[src/rtl/instruction_fetch_unit.sv]
// Fetch stage: PC -> imem req/ack handshake -> single-entry instruction register for decode.
// Latency: REQ on the cycle after leaving IDLE/HOLD; IR valid the cycle after ack; 3 cycles/instr at zero-wait.
// Backpressure: a held IR blocks the next fetch until decode takes it; memory wait cycles are unbounded.
module instruction_fetch_unit #(
   parameter int ADDR_W  = 12,
   parameter int INSTR_W = 16
) (
   input  logic               clk,
   input  logic               reset,
   input  logic [ADDR_W-1:0]  pc_in,
   input  logic               halt,
   input  logic               flush,
   output logic               pc_write,
   output logic               imem_req,
   output logic [ADDR_W-1:0]  imem_addr,
   input  logic               imem_ack,
   input  logic [INSTR_W-1:0] imem_rdata,
   output logic [INSTR_W-1:0] ir_out,
   output logic [ADDR_W-1:0]  ir_pc,
   output logic               ir_valid,
   input  logic               ir_ready
);

   typedef enum logic [1:0] {IDLE, REQ, HOLD, DISCARD} state_t;

   state_t               state_q, state_d;
   logic [ADDR_W-1:0]    addr_q, addr_d;
   logic [INSTR_W-1:0]   ir_q, ir_d;
   logic [ADDR_W-1:0]    ir_pc_q, ir_pc_d;
   logic                 ir_valid_q, ir_valid_d;
   logic                 pc_write_q, pc_write_d;

   // Next-state logic: handshake sequencing, IR capture/consume, flush handling.
   always_comb begin
      state_d    = state_q;
      addr_d     = addr_q;
      ir_d       = ir_q;
      ir_pc_d    = ir_pc_q;
      ir_valid_d = ir_valid_q;
      pc_write_d = 1'b0;
      unique case (state_q)
         IDLE: begin
            if (flush) begin
               ir_valid_d = 1'b0;
            end else if (!halt) begin
               state_d = REQ;
               addr_d  = pc_in;
            end
         end
         REQ: begin
            if (imem_ack && !flush) begin
               ir_d       = imem_rdata;
               ir_pc_d    = addr_q;
               ir_valid_d = 1'b1;
               pc_write_d = 1'b1;
               state_d    = HOLD;
            end else if (imem_ack) begin
               // Redirect arrived with the data: the word belongs to the old path.
               state_d = IDLE;
            end else if (flush) begin
               // The memory still owes us an ack; swallow it before refetching.
               state_d = DISCARD;
            end
         end
         DISCARD: begin
            if (imem_ack) begin
               state_d = IDLE;
            end
         end
         HOLD: begin
            if (flush) begin
               ir_valid_d = 1'b0;
               state_d    = IDLE;
            end else begin
               if (ir_valid_q && ir_ready) begin
                  ir_valid_d = 1'b0;
               end
               // Waiting out the pc_write cycle guarantees pc_in already holds the next PC.
               if ((!ir_valid_q || ir_ready) && !pc_write_q && !halt) begin
                  state_d = REQ;
                  addr_d  = pc_in;
               end
            end
         end
         default: state_d = IDLE;
      endcase
   end

   // State and datapath registers; reset wins over every other input.
   always_ff @(posedge clk) begin
      if (reset) begin
         state_q    <= IDLE;
         addr_q     <= '0;
         ir_q       <= '0;
         ir_pc_q    <= '0;
         ir_valid_q <= 1'b0;
         pc_write_q <= 1'b0;
      end else begin
         state_q    <= state_d;
         addr_q     <= addr_d;
         ir_q       <= ir_d;
         ir_pc_q    <= ir_pc_d;
         ir_valid_q <= ir_valid_d;
         pc_write_q <= pc_write_d;
      end
   end

   assign imem_req  = (state_q == REQ) || (state_q == DISCARD);
   assign imem_addr = addr_q;
   assign ir_out    = ir_q;
   assign ir_pc     = ir_pc_q;
   assign ir_valid  = ir_valid_q;
   assign pc_write  = pc_write_q;

endmodule

[config.mk]
export PLATFORM = ihp-sg13g2
export DESIGN_NAME = instruction_fetch_unit
export DESIGN_NICKNAME = d
export VERILOG_FILES = /design/src/rtl/instruction_fetch_unit.sv
export SDC_FILE = /design/constraint.sdc
export NUM_CORES = 1
export LEC_CHECK = 0
export BUFFER_PORTS_ARGS = -buffer_cell sg13g2_buf_2
export CAP_MARGIN = 20
export CELL_PAD_IN_SITES_DETAIL_PLACEMENT = 0
export CELL_PAD_IN_SITES_GLOBAL_PLACEMENT = 1
export CORE_ASPECT_RATIO = 1.25
export CORE_MARGIN = 24
export CORE_UTILIZATION = 40
export DETAILED_ROUTE_END_ITERATION = 7
export PLACE_DENSITY_LB_ADDON = 0.1
export SLEW_MARGIN = 20
export SYNTH_ARGS = -nofsm -noshare
export SYNTH_HDL_FRONTEND = slang
export SYNTH_SLANG_ARGS = --single-unit
[constraint.sdc]
create_clock -name clk -period 1.18 [get_ports clk]
set_input_delay 0.059 -clock clk [delete_from_list [all_inputs] [get_ports clk]]
set_output_delay 0.059 -clock clk [all_outputs]
set_load 0.05 [all_outputs]
Word-level counts from Yosys, hierarchy flattened:

Cells that the tools add are included.

* eq/ne operators: 13
* mux-type cells: 20
* bitwise operators: 1
* reduce and logical (&&, ||, !) cells: 18

Operator list (count)
* 2-to-1 mux 12 bit: 4
* case mux 12 bit (2 select lines): 1
* 2-to-1 mux 2 bit: 8
* inequality test 2 bit, second input constant: 7
* AND reduction 5 bit: 2
* case mux 2 bit (4 select lines): 1
* inequality test 3 bit, second input constant: 2
* 2-to-1 mux 1 bit: 5
* equality test 2 bit, second input constant: 2
* logical AND 1 bit: 4
* zero test 1 bit: 4
* inequality test 4 bit, second input constant: 1
* AND reduction 4 bit: 1
* case mux 1 bit (3 select lines): 1
* nonzero test 3 bit: 1
* equality test 2 x 1 -> 1 bit, second input constant: 1
* zero test 2 bit: 1
* logical OR 1 bit: 2
* AND reduction 2 bit: 1
* nonzero test 2 bit: 1
* OR reduction 2 bit: 1
* inverter 1 bit: 1

* register bits after elaboration: 44

Depth between registers and ports, before layout:

Gate-level depths: netlist (run 1).

* depth in word-level cells: 7
* depth in mapped cells: 6
* gate-level depth less buffers: 4

Least setup slack after synthesis (run 1):

Ideal clock, no wire load.

* kind: reg-to-reg
* start point: register state_q[0]
* end point: register ir_pc_q[10] (netlist: ir_pc[10])
* setup time: 0.128 ns
* arrival: 1.096 ns
* required time: 1.052 ns
* path slack: -0.044 ns
* stages on the path, launching flop included: 6
* clock period less this slack: 1.224 ns
* cells stage by stage: dfrbpq_1 inv_4 nor4_2 buf_8 nand2_2 a21oi_2

* word-level cells in the longest chain between the ends: 2

RTL lines
* from (decl): RTL line 26 `state_t state_q, state_d;`
* from (signal assigned): RTL line 99 `state_q <= state_d;`
* equality test 2 x 1 -> 1 bit: RTL line 41 `unique case (state_q)`
* AND reduction 2 bit (no line)
* to (signal assigned): RTL line 102 `ir_pc_q <= ir_pc_d;`
* to (decl): RTL line 29 `logic [ADDR_W-1:0] ir_pc_q, ir_pc_d;`

Every way passes these cells.
A chain may end at the register's enable or synchronous reset.

Worst setup path after layout (run 1):

* start point: register ir_valid_q (netlist: ir_valid)
* end point: register addr_q[7] (netlist: imem_addr[7])

* word-level cells in the longest chain between the ends: 6

RTL lines
* from (decl): RTL line 30 `logic ir_valid_q, ir_valid_d;`
* from (signal assigned): RTL line 103 `ir_valid_q <= ir_valid_d;`
* zero test 1 bit: RTL line 79 `if ((!ir_valid_q || ir_ready) && !pc_write_q && !halt) begin`
* logical OR 1 bit: RTL line 79
* logical AND 1 bit (2 in series): RTL line 79
* inequality test 2 bit (no line)
* AND reduction 5 bit (no line)
* to (signal assigned): RTL line 100 `addr_q <= addr_d;`
* to (decl): RTL line 27 `logic [ADDR_W-1:0] addr_q, addr_d;`

Every way passes these cells.

==> results.json, run 1 <==
{
  "clock-root-buffer": "buf_4",
  "cts_max_path_buffers": 2,
  "hold_class": "input pin to flip-flop",
  "crit_arrival_ns": 1.16,
  "nNetsFinal": 388,
  "synth_cell_types": 23,
  "grt_pass1_wl_um": 12350,
  "min_period_ns": 1.051,
  "wl_per_cell_um": 22.31,
  "gp_congestion": 0.5035,
  "synth-simple-area-share": 0.2219,
  "area_growth_pct": 38.71,
  "cp.required_ns": 1.29,
  "worst-path-max-fanout": 8,
  "cts_tree": "done",
  "postCtsHoldBufs": 16,
  "finalSetupViolCount": 0,
  "grt_pass1_vias": 1895,
  "synth-seq-area-share": 0.5657,
  "wl_metal3_um": 3328,
  "nWellTaps": 0,
  "ant_nets": 0,
  "cts_sinks": 44,
  "final-hold-violation-count": 0,
  "die_w_um": 135.3,
  "vias": 1651,
  "ys_ff_latch": 44,
  "grt_max_degree": 9,
  "synthCells": 202,
  "wl_metal4_um": 4,
  "worst_setup_path_start_kind": "flip-flop",
  "final_common_cell": "buf_2",
  "syn_area_mm2": 0.003810,
  "synth_comb_area_leader": "simple AND/OR/NAND/NOR gates",
  "cp_cell_sequence": "nor2b_1 > o21ai_1 > and2_1 > buf_8 > mux2_1",
  "drv_cap": 0,
  "drcViolationCount": 0,
  "design.die.area_mm2": 0.02126,
  "grt-ovfl-total": 0,
  "max_freq_mhz": 951.4,
  "rsz0062_at_grt": "false",
  "drive_gt1_frac": 0.3876,
  "cpPeakStageDelay_ns": 0.23,
  "antenna_found_initial": 0,
  "hold_ws_ns": 0.07166,
  "slew_headroom": 0.9252,
  "core_area_mm2": 0.009195,
  "fin_worst_skew_ns": 0.006004,
  "ir_drop_mv": 4.579,
  "avgViaCountPerCell": 4.638,
  "drtIter0Drc": 41,
  "firstDrtPassIters": 4,
  "die_h_um": 157.1,
  "muxShareOfSynthArea": 0.05714,
  "powerDensity_mw_per_mm2": 560.8,
  "crit_path_end_kind": "flip-flop",
  "htree_num_levels": 3,
  "ys_warn_count": 1,
  "io_buffers": 76,
  "clkTransAtPathRegs_ns": 0.05,
  "ctsResizeCount": 0,
  "status": "complete, no violations",
  "worst_pin_slew_ns": 0.1874,
  "hpwl_um": 6313,
  "tns_ns": 0,
  "num_antenna_cells": 0,
  "fin_crit_sh": 0.8907,
  "slew_violations": 0,
  "wl_um": 7943,
  "final_cell_mix": "buf_2, tiehi, dfrbpq_1",
  "synth-xor-area-share": 0,
  "crit_slowest_cell": "and2_1",
  "wl_metal2_um": 4610,
  "power.leakage_nw": 272.1,
  "clock_latency_ns": 0.23,
  "drv_fanout": 0,
  "critPathKind": "flip-flop to flip-flop",
  "post-cts-setup-buffers": 0,
  "grt_use_total": 0.05449,
  "avgSynthCellArea_um2": 18.86,
  "start_util": 0.4144,
  "rows": 28,
  "cts_made_buffers": 9,
  "boundaryPins": 77,
  "synth_compound_area_frac": 0.1119
}
state kept, by name (all words and copies together) (netlist names):
register   cells
imem_addr     12
ir_valid       1
ir_out        16
pc_write       1
state_q        2
ir_pc         12
stage by stage:
stage	util	power (mW)	std cells	setup WS, ns	cell area (um2)
floorplan	-	2.250	245	0.08435	4124
global placement	0.5298	2.344	327	0.1513	4872
detailed placement	0.5298	2.346	327	0.1371	4872
CTS	0.5748	2.999	356	0.1164	5285
global route	0.5748	3.077	356	0.05435	5285
finish	0.5748	2.964	356	0.1290	5285
synthesized netlist by cell type, drive strengths merged:
cell / n / area, um2
nor2b: 26 / 235.9
inv: 3 / 34.47
nand3: 1 / 9.072
nor4: 2 / 32.66
nor3: 2 / 18.14
tiehi: 1 / 7.258
o21ai: 4 / 36.29
or4: 1 / 16.33
mux2: 12 / 217.7
dfrbpq: 44 / 2156
a21oi: 31 / 390.1
buf: 12 / 123.4
nor2: 4 / 29.03
or2: 1 / 9.072
nand2: 57 / 486.3
and2: 1 / 9.072
final timing paths:
| path | start | to | slack [ns] | cells after the start |
|---|---|---|---|---|
| setup / recovery | ir_valid$_SDFFE_PP0P_ | imem_addr[7]$_SDFFE_PP0P_ | 0.13 | 5 |
| hold / removal | ir_ready | ir_valid$_SDFFE_PP0P_ | 0.07 | 4 |
| setup reg to reg | ir_valid$_SDFFE_PP0P_ | imem_addr[7]$_SDFFE_PP0P_ | 0.13 | 5 |
| hold reg to reg | ir_pc[0]$_SDFFE_PP0P_ | ir_pc[0]$_SDFFE_PP0P_ | 0.30 | 2 |
cells by family after synthesis:
logic type             count (synthesis)
AO/OA/AOI/OAI                         35
buffers and inverters                 15
flip-flops                            44
multiplexers                          12
other                                  1
AND/OR/NAND/NOR                       95
cell type report:
| cell class | instances | area [um2] |
|---|---|---|
| timing repair buffer | 110 | 1132 |
| fill | 524 | 3910 |
| sequential | 44 | 2157 |
| multi-input combinational | 142 | 1490 |
| tie | 44 | 319.3 |
| clock buffer | 9 | 130.6 |
| clock inverter | 4 | 21.77 |
| inverter | 3 | 34.47 |
where the power goes:
group / total, mW / switching, mW / internal (mW)
logic: 0.279 / 0.150 / 0.129
clock network: 0.614 / 0.324 / 0.290
registers: 2.07 / 0.0161 / 2.05
worst max-delay path: cells and delay by family, from the launching register on:
kind                   cells  cell delay (ns)
multiplexers               1             0.15
AND/OR/NAND/NOR            2             0.32
flip-flops                 1             0.20
buffers and inverters      1             0.14
AO/OA/AOI/OAI              1             0.11
routing by layer:
| layer | vias up | part of all wire | track usage |
|---|---|---|---|
| Metal4 | 0 | 0.00050 | 0 |
| Metal1 | 958 | - | - |
| Metal2 | 689 | 0.58 | 0.1422 |
| Metal5 | - | 0 | 0 |
| Metal3 | 4 | 0.42 | 0.08263 |
Power figures use the tool's default switching activity.
==> inputs of run 2 (changes only) <==
SETUP_SLACK_MARGIN = 0.3   (was not set)
==> results.json, run 2 (same netlist as run 1, synthesis figures left out) <==
{
  "wl_metal3_um": 3538,
  "clock-root-buffer": "buf_4",
  "drcViolationCount": 0,
  "wl_um": 8542,
  "fin_crit_sh": 0.7847,
  "rsz0062_at_grt": "true",
  "r2r_start": "state_q[0]$_SDFFE_PP0P_",
  "grt_max_degree": 9,
  "crit_arrival_ns": 1.03,
  "cts_tree": "done",
  "largest_reg_flops": 16,
  "area_growth_pct": 54.10,
  "nNetsFinal": 404,
  "core_area_mm2": 0.009195,
  "final_common_cell": "buf_2",
  "power.leakage_nw": 249.9,
  "post_dp_cell_area_mm2": 0.004848,
  "nWellTaps": 0,
  "min_path_cells": 4,
  "gp_congestion": 0.5030,
  "grt_use_total": 0.05502,
  "hold_class": "input pin to flip-flop",
  "place_inst": 327,
  "max_freq_mhz": 1080,
  "firstDrtPassIters": 6,
  "finalSetupViolCount": 0,
  "clkTransAtPathRegs_ns": 0.05,
  "crit_path_end_kind": "flip-flop",
  "clock_latency_ns": 0.23,
  "cp.required_ns": 1.29,
  "min-delay-start": "halt",
  "worst-path-max-fanout": 8,
  "avgViaCountPerCell": 4.718,
  "die_w_um": 135.3,
  "hpwl_um": 6415,
  "die_h_um": 157.1,
  "status": "complete, no violations",
  "fin_ws_ns": 0.2540,
  "boundaryPins": 77,
  "start_util": 0.4144,
  "min_to": "state_q[0]$_SDFFE_PP0P_",
  "reg2reg_depth": 6,
  "critPathKind": "flip-flop to flip-flop",
  "total_power_mw": 3.016,
  "stdcell_count": 372,
  "htree_num_levels": 3,
  "ir_drop_mv": 3.973,
  "drv_fanout": 0,
  "fin_worst_skew_ns": 0.004436,
  "cts_made_buffers": 9,
  "dr.max_layer_used": "Metal4",
  "drv_cap": 0,
  "cts_sinks": 44,
  "drive_gt1_frac": 0.5081,
  "min_period_ns": 0.9260,
  "num_antenna_cells": 0,
  "wl_metal2_um": 4873,
  "drtIter0Drc": 50,
  "antenna_found_initial": 0,
  "rrSetupSlack_ns": 0.25,
  "grt-ovfl-total": 0,
  "powerDensity_mw_per_mm2": 513.6,
  "grt_pass1_wl_um": 12690,
  "worst_setup_path_start_kind": "flip-flop",
  "vias": 1755,
  "rr_endpoint": "ir_out[4]$_SDFFE_PP0P_",
  "ant_nets": 0,
  "wl_per_cell_um": 22.96,
  "wl_metal4_um": 130,
  "final_cell_mix": "buf_2, nand2_2, tiehi",
  "slew_headroom": 0.9107,
  "fillers": 479,
  "worst_pin_slew_ns": 0.2240,
  "rows": 28,
  "preCtsSetupSlack_ns": 0.1519,
  "grt_pass1_vias": 1919,
  "final-hold-violation-count": 0,
  "io_buffers": 76,
  "design.die.area_mm2": 0.02126,
  "design_area_mm2": 0.005871,
  "slew_violations": 0,
  "cts_max_path_buffers": 2,
  "tns_ns": 0
}
[run 2: cell count changes in the layout (fill, tap and decap cells not counted), moves of 4 or more]
cell	previous run	this run
buf_16	0	6
nand2_1	37	9
buf_4	13	9
nand2_2	20	48
buf_8	1	8
a21oi_1	11	6
buf_1	10	14
a21oi_2	20	25
[run 2: worst max-delay path by stage]
| stage | start | end | slack [ns] | depth (start not counted) |
|---|---|---|---|---|
| 6_report | state_q[0]$_SDFFE_PP0P_ | ir_out[4]$_SDFFE_PP0P_ | 0.25 | 6 |
| 5_1_grt | state_q[0]$_SDFFE_PP0P_ | ir_out[10]$_SDFFE_PP0P_ | 0.20 | 6 |
| 4_1_cts | ir_valid$_SDFFE_PP0P_ | imem_addr[7]$_SDFFE_PP0P_ | 0.27 | 5 |
| 3_5_place_dp | state_q[1]$_SDFFE_PP0P_ | ir_out[4]$_SDFFE_PP0P_ | 0.15 | 4 |
| 3_3_place_gp | state_q[1]$_SDFFE_PP0P_ | ir_out[4]$_SDFFE_PP0P_ | 0.18 | 4 |
| 2_1_floorplan | state_q[0]$_SDFFE_PP0P_ | ir_pc[10]$_SDFFE_PP0P_ | 0.12 | 5 |
[run 2: critical path: stages (launching register included)]
cell,delay [ns]
dfrbpq_2,0.23
inv_4,0.03
or4_2,0.25
buf_8,0.10
buf_16,0.08
nand2_1,0.05
a21oi_2,0.05
[run 2: area by class of cell]
class / instances / area (um2) / share of cell area
clock inverter: 4 / 21.77 / 0.003708
inverter: 3 / 34.47 / 0.005871
sequential: 44 / 2159 / 0.3677
timing repair buffer: 126 / 1568 / 0.2670
multi-input combinational: 142 / 1638 / 0.2790
clock buffer: 9 / 130.6 / 0.02225
tie: 44 / 319.3 / 0.05439
[run 2: power breakdown]
group,internal (mW),switching [mW]
clock network,0.290,0.334
registers,2.05,0.0173
logic,0.156,0.164
[run 2: per-stage QoR]
stage / util / hold WS, ns
after global placement: 0.5272 / 0.2321
after floorplan: - / 0.1625
after global routing: 0.6385 / 0.05586
after detailed placement: 0.5272 / 0.2350
after CTS: 0.5957 / 0.004897
final: 0.6385 / 0.06769
[run 2: timing repair]
action / in CTS / in global routing
hold buffers: 15 / 1
setup endpoints to repair: 37 / 43
cloned: 0 / 0
gates resized for setup: 18 / 56
pin swaps: 3 / 20
hold endpoints to repair: 15 / 1
setup buffers: 14 / 2
[run 2: layer usage]
layer,vias to the layer above,GRT usage
Metal5,-,0
Metal4,0,0
Metal3,26,0.08500
Metal2,739,0.1415
Metal1,990,-
